--- src/rtl/doppler_led_pkg.sv ---
// Shared constants for the SPI LED frame receiver and its matrix scanner.
package doppler_led_pkg;

  localparam int unsigned FRAME_BITS  = 16;
  localparam int unsigned LED_ROWS    = 4;
  localparam int unsigned LED_COLS    = 4;
  localparam int unsigned SYNC_STAGES = 2;
  localparam int unsigned BITCNT_W    = 5;
  localparam int unsigned ROW_W       = $clog2(LED_ROWS);

  // Bit counter stops here so an over-long transaction stays distinguishable
  localparam logic [BITCNT_W-1:0] BITCNT_SAT = BITCNT_W'(FRAME_BITS + 1);

endpackage

--- src/rtl/led_matrix_scan.sv ---
// Multiplexed scan of the 4x4 LED matrix.
// Ports:
//   clk, resetn     - clock, asynchronous active-low reset
//   frame[15:0]     - committed frame; bit 4*r+c = row r, column c
//   aled[3:0]       - one-hot anode row select
//   kled_tri[3:0]   - cathode output-enable per column, 1 = drive
// The display buffer only reloads on the 3->0 row wrap, so a frame is never
// shown partially.
module led_matrix_scan
  import doppler_led_pkg::*;
#(
  parameter int unsigned SCAN_DIV_W   = 16,
  parameter int unsigned BLANK_CYCLES = 8
) (
  input  logic                  clk,
  input  logic                  resetn,
  input  logic [FRAME_BITS-1:0] frame,
  output logic [LED_ROWS-1:0]   aled,
  output logic [LED_COLS-1:0]   kled_tri
);

  logic [SCAN_DIV_W-1:0] r_dwell;
  logic [ROW_W-1:0]      r_row;
  logic [FRAME_BITS-1:0] r_display;
  logic [LED_ROWS-1:0]   r_aled;
  logic [LED_COLS-1:0]   r_kled;

  logic                  w_wrap;
  logic [SCAN_DIV_W-1:0] w_dwell_nxt;
  logic [ROW_W-1:0]      w_row_nxt;
  logic [FRAME_BITS-1:0] w_disp_nxt;
  logic [LED_COLS-1:0]   w_kled_nxt;

  // Outputs are registered from next-state values so they line up with the
  // counters they describe (dwell 0 is the first blanked cycle of a row).
  always_comb begin
    w_wrap      = &r_dwell;
    w_dwell_nxt = r_dwell + 1'b1;
    w_row_nxt   = w_wrap ? r_row + 1'b1 : r_row;
    w_disp_nxt  = (w_wrap && (r_row == ROW_W'(LED_ROWS - 1))) ? frame : r_display;
    w_kled_nxt  = '0;
    if (w_dwell_nxt >= SCAN_DIV_W'(BLANK_CYCLES))
      w_kled_nxt = w_disp_nxt[{w_row_nxt, 2'b00} +: LED_COLS];
  end

  always_ff @(posedge clk or negedge resetn) begin
    if (!resetn) begin
      r_dwell   <= '0;
      r_row     <= '0;
      r_display <= '0;
      r_aled    <= LED_ROWS'(1);
      r_kled    <= '0;
    end else begin
      r_dwell   <= w_dwell_nxt;
      r_row     <= w_row_nxt;
      r_display <= w_disp_nxt;
      r_aled    <= LED_ROWS'(1) << w_row_nxt;
      r_kled    <= w_kled_nxt;
    end
  end

  assign aled     = r_aled;
  assign kled_tri = r_kled;

endmodule

--- src/rtl/spi_led_frame_rx.sv ---
// SPI mode-0 write-only responder receiving 16-bit LED frames, MSB first.
// Ports:
//   clk, resetn           - 48 MHz clock, asynchronous active-low reset
//   cfg_cs/cfg_si/cfg_sck - SPI pins, asynchronous to clk (SCK <= clk/8)
//   kled_tri, aled        - LED matrix cathode enables / anode row select
//   frame                 - last committed frame
//   frame_valid           - one-cycle pulse on a 16-bit commit
//   rx_err                - one-cycle pulse when CS rises after 1..15 or >16 bits
module spi_led_frame_rx
  import doppler_led_pkg::*;
#(
  parameter int unsigned SCAN_DIV_W   = 16,
  parameter int unsigned BLANK_CYCLES = 8
) (
  input  logic                  clk,
  input  logic                  resetn,
  input  logic                  cfg_cs,
  input  logic                  cfg_si,
  input  logic                  cfg_sck,
  output logic [LED_COLS-1:0]   kled_tri,
  output logic [LED_ROWS-1:0]   aled,
  output logic [FRAME_BITS-1:0] frame,
  output logic                  frame_valid,
  output logic                  rx_err
);

  logic [SYNC_STAGES-1:0] r_cs_sync, r_si_sync, r_sck_sync;
  logic                   r_cs_hist, r_sck_hist;
  logic                   r_cs_rise, r_cs_fall, r_sck_rise, r_si_d;
  logic [BITCNT_W-1:0]    r_bit_cnt;
  logic [FRAME_BITS-1:0]  r_shift, r_frame;
  logic                   r_frame_valid, r_rx_err;

  logic w_cs_s, w_si_s, w_sck_s;

  assign w_cs_s  = r_cs_sync[SYNC_STAGES-1];
  assign w_si_s  = r_si_sync[SYNC_STAGES-1];
  assign w_sck_s = r_sck_sync[SYNC_STAGES-1];

  // Edges are registered together with SI so the sample bit stays aligned
  // with the SCK edge that qualifies it.
  always_ff @(posedge clk or negedge resetn) begin
    if (!resetn) begin
      r_cs_sync  <= '1;
      r_si_sync  <= '0;
      r_sck_sync <= '0;
      r_cs_hist  <= 1'b1;
      r_sck_hist <= 1'b0;
      r_cs_rise  <= 1'b0;
      r_cs_fall  <= 1'b0;
      r_sck_rise <= 1'b0;
      r_si_d     <= 1'b0;
    end else begin
      r_cs_sync  <= {r_cs_sync[SYNC_STAGES-2:0], cfg_cs};
      r_si_sync  <= {r_si_sync[SYNC_STAGES-2:0], cfg_si};
      r_sck_sync <= {r_sck_sync[SYNC_STAGES-2:0], cfg_sck};
      r_cs_hist  <= w_cs_s;
      r_sck_hist <= w_sck_s;
      r_cs_rise  <= w_cs_s & ~r_cs_hist;
      r_cs_fall  <= ~w_cs_s & r_cs_hist;
      r_sck_rise <= w_sck_s & ~r_sck_hist & ~w_cs_s;
      r_si_d     <= w_si_s;
    end
  end

  always_ff @(posedge clk or negedge resetn) begin
    if (!resetn) begin
      r_bit_cnt     <= '0;
      r_shift       <= '0;
      r_frame       <= '0;
      r_frame_valid <= 1'b0;
      r_rx_err      <= 1'b0;
    end else begin
      r_frame_valid <= 1'b0;
      r_rx_err      <= 1'b0;
      if (r_cs_fall) begin
        r_bit_cnt <= '0;
        r_shift   <= '0;
      end else if (r_sck_rise) begin
        r_shift <= {r_shift[FRAME_BITS-2:0], r_si_d};
        if (r_bit_cnt != BITCNT_SAT)
          r_bit_cnt <= r_bit_cnt + 1'b1;
      end
      if (r_cs_rise) begin
        if (r_bit_cnt == BITCNT_W'(FRAME_BITS)) begin
          r_frame       <= r_shift;
          r_frame_valid <= 1'b1;
        end else if (r_bit_cnt != '0) begin
          r_rx_err <= 1'b1;
        end
      end
    end
  end

  assign frame       = r_frame;
  assign frame_valid = r_frame_valid;
  assign rx_err      = r_rx_err;

  led_matrix_scan #(
    .SCAN_DIV_W  (SCAN_DIV_W),
    .BLANK_CYCLES(BLANK_CYCLES)
  ) u_scan (
    .clk     (clk),
    .resetn  (resetn),
    .frame   (r_frame),
    .aled    (aled),
    .kled_tri(kled_tri)
  );

endmodule

--- config.mk ---
export PLATFORM = asap7
export DESIGN_NAME = spi_led_frame_rx
export DESIGN_NICKNAME = d
export VERILOG_FILES = /design/src/rtl/doppler_led_pkg.sv /design/src/rtl/led_matrix_scan.sv /design/src/rtl/spi_led_frame_rx.sv
export SDC_FILE = /design/constraint.sdc
export NUM_CORES = 1
export LEC_CHECK = 0
export BUFFER_PORTS_ARGS = -buffer_cell BUFx4_ASAP7_75t_R
export CAP_MARGIN = 20
export CORE_MARGIN = 2
export CORE_UTILIZATION = 50
export CORNER = BC
export CTS_CLUSTER_DIAMETER = 10
export DETAILED_ROUTE_END_ITERATION = 8
export PLACE_DENSITY = 0.7
export SYNTH_ARGS = -nofsm -noshare
export SYNTH_HDL_FRONTEND = slang
export SYNTH_SLANG_ARGS = --single-unit
--- constraint.sdc ---
# times in ps, capacitances in fF
create_clock -name clk -period 309 [get_ports clk]
set_clock_uncertainty 20 [all_clocks]
set_input_delay 0 -clock clk [delete_from_list [all_inputs] [get_ports clk]]
set_output_delay 0 -clock clk [all_outputs]
set_load 2 [all_outputs]
==> results of run 1 <==
[flip-flops by register name (all words and copies together), names as in the netlist, 2 cells and up]
register          cells
frame                16
r_shift              16
u_scan.r_display     16
u_scan.r_dwell       16
r_bit_cnt             5
u_scan.aled           4
u_scan.kled_tri       4
r_cs_sync             2
r_sck_sync            2
r_si_sync             2
u_scan.r_row          2
[synthesized netlist by cell type (8+ instances only)]
cell type,number
BUFx2,20
NAND2x1,51
XOR2x2,11
AND2x2,12
OAI21x1,8
DFFASRHQNx1,93
AND3x1,15
INVx1,57
OA211x2,20
OA21x2,48
OR3x1,15
[area by class of cell]
cell class | count | area, sq um | area share
tie | 93 | 4.07 | 0.0549
sequential | 93 | 35.3 | 0.476
multi-input combinational | 217 | 22.7 | 0.306
timing repair buffer | 62 | 5.58 | 0.0753
tap | 80 | 2.33 | 0.0315
inverter | 57 | 2.49 | 0.0336
clock buffer | 9 | 0.919 | 0.0124
clock inverter | 7 | 0.802 | 0.0108
[power by group]
group	switching, mW	internal (mW)
sequential	0.0180	0.298
clock	0.163	0.0845
combinational	0.0376	0.0295
[per-layer routing]
layer  global-route usage  vias to the layer above  part of all wire
M6                      0                        0                 0
M3                  0.108                      128              0.52
M7                      0                        -                 0
M4                 0.0202                       29             0.076
M2                  0.115                     2182              0.39
M1                      -                     1459                 -
M5                 0.0121                        0             0.014
[metrics by stage]
stage | hold WS [ps] | setup slack [ps] | util
CTS | 2.63 | 13.7 | 0.620
finish | 4.67 | 12.6 | 0.620
global route | 3.62 | 2.27 | 0.620
detailed placement | -13.6 | 18.3 | 0.589
global placement | -13.7 | 21.4 | 0.589
floorplan | -45.8 | 34.0 | -
[repair_timing]
| action | in CTS | in global routing |
|---|---|---|
| hold endpoints to repair | 96 | 0 |
| hold buffers | 26 | 0 |
| setup buffers | 0 | 0 |
[kinds of logic (layout without fill, tap and decap cells)]
family          count (synthesis)  in the layout  share of synthesized area
flops                          93             93                      0.567
buf+inv                        79            135                     0.0673
xor+xnor                       12             12                     0.0310
simple gates                  111            111                      0.159
compound gates                 94             94                      0.175
other cells                     1             93                   0.000704
[critical path, cell delays in order (launching register included)]
cell,delay (ps)
DFFASRHQNx1,57
OR5x1,39
OR3x2,41
OR2x2,25
OR3x1,52
OAI22x1,21
OA31x2,24
[worst max-delay path by stage]
stage | startpoint | to
floorplan | u_scan.r_dwell[0]$_DFF_PN0_ | u_scan.kled_tri[1]$_DFF_PN0_
global placement | u_scan.r_dwell[0]$_DFF_PN0_ | u_scan.kled_tri[3]$_DFF_PN0_
detailed placement | u_scan.r_dwell[0]$_DFF_PN0_ | u_scan.kled_tri[0]$_DFF_PN0_
CTS | u_scan.r_dwell[0]$_DFF_PN0_ | u_scan.kled_tri[0]$_DFF_PN0_
global route | u_scan.r_dwell[0]$_DFF_PN0_ | u_scan.kled_tri[0]$_DFF_PN0_
finish | u_scan.r_dwell[0]$_DFF_PN0_ | u_scan.kled_tri[0]$_DFF_PN0_
==> results by group, run 1 <==
Clock network
  – Reg clk slew, reported paths: 22 ps
  – CTS H-tree lvls: 3
  – CTS Buf Count: 9
  – CTS tree: built
  – Clock tree root buffer cell: BUFx4
  – Clock Latency Late Sink: 49 ps
  – Clock Sinks: 93
  – CTS max path bufs: 2

Finish
  – Fill count: 668
  – Layout Cells excl Fill: 618
  – Area growth syn-to-layout: 19.3%
  – Diodes inserted: 0
  – Most frequent cells in the layout: 93 x DFFASRHQNx1, 93 x TIEHIx1, 57 x INVx1, 51 x NAND2x1, 48 x OA21x2
  – Nets@finish: 538
  – Share of cells above drive strength 1: 0.335
  – Fin area: 74.1 sq um

Die
  – Core ar.: 120 sq um
  – # IOs: 31
  – Die width: 15.1 um
  – Die Y: 15.1 um
  – Die Area: 229 sq um
  – Starting Density: 0.520
  – FP Rows: 40

STA
  – Final hold vios: 0
  – Relative slew margins: 0.574
  – Worst-Margin Slew: 136 ps
  – Final Cycle Share: 0.959
  – Pins over their slew limit: 0
  – Tmin final: 296 ps
  – RSZ-0062 raised after global routing: false
  – Final Setup Violations: 0
  – Setup Total Neg Slack: 0 ps
  – FMAX: 3.37 GHz

Hold path
  – Worst hold path type: in -> reg
  – Min-delay src: cfg_sck
  – Hold depth: 7
  – Worst Hold Endpoint: r_sck_sync[0]$_DFF_PN0_

Placement
  – Routability Congestion: 0.532
  – Number of port buffers: 30
  – Final HPWL DP: 686 um
  – Placed Instance Area: 70.4 sq um
  – Placed cell count: 576

Drt
  – Routed WL per cell: 1.58 um
  – Routed Antenna Nets: 0
  – Vias per cell: 6.15
  – DRC: 0
  – Iteration count of the initial detailed-routing pass: 4
  – M4 wire length: 74 um
  – WL M3: 505 um
  – Drt total wl: 975 um
  – DR vias: 3798
  – M2 wire length: 380 um
  – Initial detailed-routing violation count: 103

Setup path
  – Worst setup EP type: register
  – RR Endpoint: u_scan.kled_tri[0]$_DFF_PN0_
  – CP Class: reg -> reg
  – Worst-path maximum fanout: 15
  – R2R depth: 6
  – Reg2Reg Setup Slack: 13 ps
  – Crit path arrival time: 311 ps
  – Data required time of the worst path: 324 ps
  – CP Launch Type: register
  – Worst R2R Start: u_scan.r_dwell[0]$_DFF_PN0_

Synth
  – Sequential area share after synthesis: 0.567
  – Netlist Area Pre-Place: 62.1 sq um
  – Syn Area/Cell: 0.159 sq um
  – Primary FF master, synth: DFFASRHQNx1
  – Warnings from Yosys: 1
  – Top cells by area, synth: DFFASRHQNx1 57%, OA21x2 7.9%, NAND2x1 7.2%
  – FFs w/ async S/R, synth: 1.00
  – Area leader, netlist: DFFASRHQNx1
  – Synthesized netlist cell count: 390
  – FF+latch count, synth: 93
  – Synth unique cells: 26
  – Top-area cell type share of the netlist area: 0.567

GRT
  – First-pass GRT wire length: 1610 um
  – Largest net degree at the start of global routing: 93
  – GRT overflow: 0
  – Tot GR Track Use: 0.0524
  – Vias in the first global route: 3432

Status
  – Outcome: finished clean

Flow run
  – # Max-Cap Violations: 0

Power
  – VDD IR-drop max: 4.12 mV
  – Overall power: 0.631 mW
  – PD cells: 8520 nW/um^2
  – Leak Pwr: 36.6 nW
(Power assumes the default switching activity.)
==> inputs of run 2 (changes only) <==
--- a/config.mk
+++ b/config.mk
@@ -7,7 +7,6 @@
 export LEC_CHECK = 0
 export BUFFER_PORTS_ARGS = -buffer_cell BUFx4_ASAP7_75t_R
 export CAP_MARGIN = 20
-export CORE_MARGIN = 2
 export CORE_UTILIZATION = 50
 export CORNER = BC
 export CTS_CLUSTER_DIAMETER = 10
@@ -15,4 +14,6 @@
 export PLACE_DENSITY = 0.7
 export SYNTH_ARGS = -nofsm -noshare
 export SYNTH_HDL_FRONTEND = slang
+export SYNTH_HIERARCHICAL = 1
+export SYNTH_MINIMUM_KEEP_SIZE = 0
 export SYNTH_SLANG_ARGS = --single-unit
==> results by group, run 2 <==
Status
  – Outcome: finished clean (unchanged)

STA
  – Final hold vios: 0 (unchanged)
  – Final Cycle Share: 0.930 (was 0.959)
  – Final Setup Violations: 0 (unchanged)
  – Relative slew margins: 0.229 (was 0.574)
  – Setup Total Neg Slack: 0 ps (unchanged)
  – RSZ-0062 raised after global routing: false (unchanged)
  – Pins over their slew limit: 0 (unchanged)
  – Worst-Margin Slew: 247 ps (was 136 ps)
  – Setup WS post-layout: 21.7 ps (was 12.6 ps)
  – Tmin final: 287 ps (was 296 ps)
  – FMAX: 3.48 GHz (was 3.37 GHz)

Setup path
  – Reg2Reg Setup Slack: 22 ps (was 13 ps)
  – CP Launch Type: register (unchanged)
  – Bufs and invs on worst path: 0 (unchanged)
  – Worst setup EP type: register (unchanged)
  – Worst-path maximum fanout: 30 (was 15)
  – Data required time of the worst path: 324 ps (about the same)
  – Cell Chain, Critical Path: OR5x1, OR4x1, OR4x2, OR2x2, AND2x2, NOR2x1 (was OR5x1, OR3x2, OR2x2, OR3x1, OAI22x1, OA31x2)
  – Slowest-stage cell, CP: DFFASRHQNx1 (unchanged)
  – Crit path arrival time: 302 ps (was 311 ps)
  – CP Class: reg -> reg (unchanged)
  – CP max stage delay: 53 ps (was 57 ps)
  – Critical path's top delay family: simple AND/OR/NAND/NOR gates (unchanged)

Die
  – # IOs: 31 (unchanged)
  – Die Area: 173 sq um (was 229 sq um)
  – Starting Density: 0.505 (was 0.520)
  – Die Y: 13.2 um (was 15.1 um)
  – Die width: 13.2 um (was 15.1 um)
  – FP Rows: 41 (was 40)
  – Core ar.: 123 sq um (was 120 sq um)

Synth
  – Cell with the most instances after synthesis: DFFASRHQNx1 (unchanged)
  – Top cells by area, synth: DFFASRHQNx1 57%, NAND2x1 5.5%, OA21x2 5.1% (was DFFASRHQNx1 57%, OA21x2 7.9%, NAND2x1 7.2%)
  – FF+latch count, synth: 93 (unchanged)
  – Synth top cells by count: 93 x DFFASRHQNx1, 58 x INVx1, 39 x NAND2x1 (was 93 x DFFASRHQNx1, 57 x INVx1, 51 x NAND2x1)
  – Primary FF master, synth: DFFASRHQNx1 (unchanged)
  – Synth unique cells: 36 (was 26)
  – Sequential area share after synthesis: 0.567 (about the same)
  – Synthesized netlist cell count: 377 (was 390)
  – Netlist Area Pre-Place: 62.2 sq um (was 62.1 sq um)
  – Top-area cell type share of the netlist area: 0.567 (about the same)
  – Syn Area/Cell: 0.165 sq um (was 0.159 sq um)
  – FFs w/ async S/R, synth: 1.00 (unchanged)
  – Warnings from Yosys: 33 (was 1)
  – Area leader, netlist: DFFASRHQNx1 (unchanged)

Finish
  – Share of cells above drive strength 1: 0.316 (was 0.335)
  – Nets@finish: 529 (was 538)
  – Layout Cells excl Fill: 611 (was 618)
  – Register area: 35.3 sq um (unchanged)
  – Fin area: 73.8 sq um (was 74.1 sq um)
  – Diodes inserted: 0 (unchanged)
  – Area growth syn-to-layout: 18.6% (was 19.3%)
  – Multi-input combinational cell area: 22.1 sq um (was 22.7 sq um)
  – Fill count: 650 (was 668)
  – Most frequent cells in the layout: 93 x DFFASRHQNx1, 93 x TIEHIx1, 58 x INVx1, 39 x NAND2x1, 39 x BUFx4 (was 93 x DFFASRHQNx1, 93 x TIEHIx1, 57 x INVx1, 51 x NAND2x1, 48 x OA21x2)

Placement
  – Routability Congestion: 0.553 (was 0.532)
  – Placed cell count: 571 (was 576)
  – Final HPWL DP: 708 um (was 686 um)
  – Place WS: 28.5 ps (was 18.3 ps)
  – Number of port buffers: 30 (unchanged)
  – Placed Instance Area: 70.3 sq um (was 70.4 sq um)

Drt
  – DR vias: 3801 (was 3798)
  – Routed Antenna Nets: 0 (unchanged)
  – Initial detailed-routing violation count: 74 (was 103)
  – Iteration count of the initial detailed-routing pass: 3 (was 4)
  – Routed WL per cell: 1.66 um (was 1.58 um)
  – Drt total wl: 1020 um (was 975 um)
  – Vias per cell: 6.22 (was 6.15)
  – DRC: 0 (unchanged)

Clock network
  – Clock Latency Late Sink: 49 ps (about the same)
  – CTS Buf Count: 9 (unchanged)
  – Clock Sinks: 93 (unchanged)
  – CTS max path bufs: 2 (unchanged)
  – CTS H-tree lvls: 3 (unchanged)
  – # Post-CTS Setup Buffers: 0 (unchanged)
  – Clock tree root buffer cell: BUFx4 (unchanged)
  – CTS tree: built (unchanged)
  – Reg clk slew, reported paths: 21 ps (was 22 ps)

Hold path
  – Worst hold path type: in -> reg (unchanged)

Power
  – PD cells: 8620 nW/um^2 (was 8520 nW/um^2)
  – Overall power: 0.635 mW (was 0.631 mW)
  – Leak Pwr: 35.3 nW (was 36.6 nW)
  – VDD IR-drop max: 5.34 mV (was 4.12 mV)

GRT
  – Largest net degree at the start of global routing: 71 (was 93)
  – Tot GR Track Use: 0.0751 (was 0.0524)
  – Vias in the first global route: 3576 (was 3432)
  – GRT overflow: 0 (unchanged)
  – First-pass GRT wire length: 1700 um (was 1610 um)

Flow run
  – # Max-Cap Violations: 0 (unchanged)
==> run 2: tightest hold or removal path, cell delays in order <==
cell and delay, ps:
BUFx2 10, BUFx2 12, BUFx2 12, BUFx4 17
BUFx2 12, BUFx2 12, BUFx2 12
==> run 2: worst paths after layout <==
check                                       startpoint  depth (start not counted)                            end
max reg2reg                u_scan/r_dwell[2]$_DFF_PN0_                          6       u_scan/aled[0]$_DFF_PN1_
max in group asynchronous                       resetn                          6            r_cs_hist$_DFF_PN1_
min                                             cfg_si                          7         r_si_sync[0]$_DFF_PN0_
min in group asynchronous                       resetn                          7  u_scan/r_display[7]$_DFF_PN0_
min reg2reg                     r_cs_sync[0]$_DFF_PN1_                          1         r_cs_sync[1]$_DFF_PN1_
max                        u_scan/r_dwell[2]$_DFF_PN0_                          6       u_scan/aled[0]$_DFF_PN1_
==> run 2: logic make-up after synthesis <==
group	after synthesis	synth area share
buffers and inverters	77	0.0757
AOI/OAI and AO/OA	90	0.166
other	2	0.00141
and+or+nand+nor	101	0.154
xor gates and xnor gates	14	0.0361
DFF	93	0.567
==> run 2: what timing repair did <==
action | in CTS | in global routing
hold buffers | 24 | 0
gates resized for setup | 0 | 0
hold endpoints to repair | 73 | 0
==> run 2: area by class of cell <==
type | instances | share of cell area
tie cells | 93 | 0.0551
clock buffers | 11 | 0.0180
well taps | 82 | 0.0324
flip-flops and latches | 93 | 0.478
repair buffers | 63 | 0.0759
clock inverters | 5 | 0.00534
multi-input cells | 205 | 0.300
inverters | 59 | 0.0352
==> run 2: metrics by stage <==
stage | hold slack [ps] | utilization
3_5_place_dp | -13.7 | 0.571
2_1_floorplan | -45.8 | -
4_1_cts | 2.63 | 0.599
3_3_place_gp | -13.7 | 0.571
5_1_grt | 1.54 | 0.599
6_report | 4.09 | 0.599
==> run 2: metal layers <==
layer,GRT usage,wire (um),up-vias
M5,0.0264,24,0
M4,0.0179,68,31
M7,0,0,-
M2,0.164,361,2163
M6,0,0,0
M3,0.160,561,163
M1,-,-,1444
==> run 2: where the power goes <==
part / internal [mW] / switching, mW / total (mW)
Clock: 0.115 / 0.154 / 0.269
Combinational: 0.0226 / 0.0391 / 0.0617
Sequential: 0.293 / 0.0118 / 0.304
==> inputs of run 3 (changes only) <==
--- a/config.mk
+++ b/config.mk
@@ -11,6 +11,7 @@
 export CORNER = BC
 export CTS_CLUSTER_DIAMETER = 10
 export DETAILED_ROUTE_END_ITERATION = 8
+export MAX_ROUTING_LAYER = M5
 export PLACE_DENSITY = 0.7
 export SYNTH_ARGS = -nofsm -noshare
 export SYNTH_HDL_FRONTEND = slang
==> results by group, run 3 (synthesis gave the netlist of run 2 again) <==
Status
  – Outcome: finished clean (unchanged)

STA
  – Final Setup Violations: 0 (unchanged)
  – Final Cycle Share: 0.927 (was 0.930)
  – Setup WS post-layout: 22.5 ps (was 21.7 ps)
  – FMAX: 3.49 GHz (was 3.48 GHz)
  – Tmin final: 286 ps (was 287 ps)
  – Relative slew margins: 0.233 (was 0.229)
  – Final hold vios: 0 (unchanged)
  – Worst-Margin Slew: 245 ps (was 247 ps)
  – Setup Total Neg Slack: 0 ps (unchanged)
  – Pins over their slew limit: 0 (unchanged)
  – RSZ-0062 raised after global routing: false (unchanged)

Drt
  – Vias per cell: 6.27 (was 6.22)
  – Initial detailed-routing violation count: 104 (was 74)
  – Iteration count of the initial detailed-routing pass: 3 (unchanged)
  – Routed Antenna Nets: 0 (unchanged)
  – Drt total wl: 1040 um (was 1020 um)
  – DRC: 0 (unchanged)
  – Routed WL per cell: 1.70 um (was 1.66 um)
  – DR vias: 3833 (was 3801)

Setup path
  – Worst-path maximum fanout: 30 (unchanged)
  – Data required time of the worst path: 325 ps (was 324 ps)
  – RR Endpoint: u_scan/aled[0]$_DFF_PN1_ (unchanged)
  – R2R depth: 6 (unchanged)
  – Worst setup EP type: register (unchanged)
  – Crit path arrival time: 303 ps (was 302 ps)
  – CP Launch Type: register (unchanged)
  – CP Class: reg -> reg (unchanged)
  – Worst R2R Start: u_scan/r_dwell[2]$_DFF_PN0_ (unchanged)
  – Reg2Reg Setup Slack: 23 ps (was 22 ps)

GRT
  – Largest net degree at the start of global routing: 71 (unchanged)
  – GRT overflow: 0 (unchanged)
  – First-pass GRT wire length: 1700 um (about the same)
  – Tot GR Track Use: 0.0985 (was 0.0751)
  – Vias in the first global route: 3596 (was 3576)

Clock network
  – CTS max path bufs: 2 (unchanged)
  – CTS H-tree lvls: 3 (unchanged)
  – Clock Latency Late Sink: 49 ps (about the same)
  – CTS tree: built (unchanged)
  – CTS Buf Count: 9 (unchanged)
  – # Post-CTS Setup Buffers: 0 (unchanged)
  – Clock Sinks: 93 (unchanged)
  – Reg clk slew, reported paths: 20 ps (was 21 ps)
  – Clock tree root buffer cell: BUFx4 (unchanged)

Hold path
  – Hold depth: 7 (unchanged)
  – Worst Hold Endpoint: r_si_sync[0]$_DFF_PN0_ (unchanged)
  – Worst hold path type: in -> reg (unchanged)
  – Min-delay src: cfg_si (unchanged)

Flow run
  – # Max-Cap Violations: 0 (unchanged)

Finish
  – Area growth syn-to-layout: 19.4% (was 18.6%)
  – Most frequent cells in the layout: 93 x DFFASRHQNx1, 93 x TIEHIx1, 58 x INVx1, 39 x NAND2x1, 39 x BUFx4 (unchanged)
  – Share of cells above drive strength 1: 0.316 (unchanged)
  – Nets@finish: 529 (unchanged)
  – Fin area: 74.3 sq um (was 73.8 sq um)
  – Diodes inserted: 0 (unchanged)

Die
  – Core ar.: 123 sq um (unchanged)
  – FP Rows: 41 (unchanged)
  – Die Area: 173 sq um (unchanged)
  – Starting Density: 0.505 (unchanged)
  – Die Y: 13.2 um (unchanged)
  – Die width: 13.2 um (unchanged)
  – # IOs: 31 (unchanged)

Power
  – Leak Pwr: 35.9 nW (was 35.3 nW)
  – PD cells: 9340 nW/um^2 (was 8620 nW/um^2)
  – VDD IR-drop max: 5.12 mV (was 5.34 mV)

Placement
  – Routability Congestion: 0.561 (was 0.553)
  – Number of port buffers: 30 (unchanged)
  – Final HPWL DP: 708 um (about the same)
  – Place WS: 28.0 ps (was 28.5 ps)
  – Placed Instance Area: 70.3 sq um (unchanged)
run 3: cell types whose count changed in the layout (fill, tap and decap cells not counted):
| cell | before | now |
|---|---|---|
| BUFx12 | 1 | 3 |
| BUFx8 | 1 | 3 |
| INVx5 | 1 | 0 |
| INVx3 | 4 | 1 |
run 3: repair_timing:
item / CTS / global route
endpoints found under the hold margin: 73 / 0
hold buffers: 24 / 0
endpoints found under the setup margin: 0 / 0
gates resized for setup: 0 / 0
run 3: layout make-up:
class,instances,area (sq um)
Timing Repair Buffer,63,5.60
Multi-Input combinational cell,205,22.1
Inverter,59,2.60
Tap cell,82,2.39
Clock inverter,1,0.0729
Tie cell,93,4.07
Clock buffer,15,2.14
Sequential cell,93,35.3
Fill cell,636,48.9
run 3: worst max path at each step:
stage	slack (ps)	endpoint	from
3_5_place_dp	28	u_scan/aled[0]$_DFF_PN1_	u_scan/r_dwell[2]$_DFF_PN0_
3_3_place_gp	33	u_scan/aled[0]$_DFF_PN1_	u_scan/r_dwell[2]$_DFF_PN0_
2_1_floorplan	6	u_scan/r_display[10]$_DFF_PN0_	u_scan/r_dwell[0]$_DFF_PN0_
6_report	23	u_scan/aled[0]$_DFF_PN1_	u_scan/r_dwell[2]$_DFF_PN0_
5_1_grt	16	u_scan/aled[0]$_DFF_PN1_	u_scan/r_dwell[2]$_DFF_PN0_
4_1_cts	23	u_scan/aled[0]$_DFF_PN1_	u_scan/r_dwell[2]$_DFF_PN0_
run 3: per-stage QoR:
stage	hold WS, ps	power, mW	instances	utilization
after floorplan	-45.8	0.356	468	-
after global placement	-13.7	0.367	571	0.571
after detailed placement	-13.7	0.368	571	0.571
after CTS	2.84	0.697	611	0.603
after global routing	2.78	0.715	611	0.603
final	4.46	0.693	611	0.603
run 3: critical path, stage by stage, from the launching register on:
cell and delay [ps]:
DFFASRHQNx1 53, OR5x1 36, OR4x1 30, OR4x2 33
OR2x2 48, AND2x2 35, NOR2x1 8
run 3: layer usage:
layer  routed length, um  GRT usage
M4                    65     0.0157
M2                   380      0.165
M6                     0          -
M5                    27     0.0280
M3                   565      0.160
M7                     0          -
run 3: where the power goes:
part / internal (mW) / total (mW) / switching [mW] / leakage (nW)
Sequential: 0.293 / 0.305 / 0.0118 / 9.74
Combinational: 0.0226 / 0.0619 / 0.0392 / 24.2
Clock: 0.180 / 0.327 / 0.147 / 1.88
Total: 0.495 / 0.693 / 0.198 / 35.9
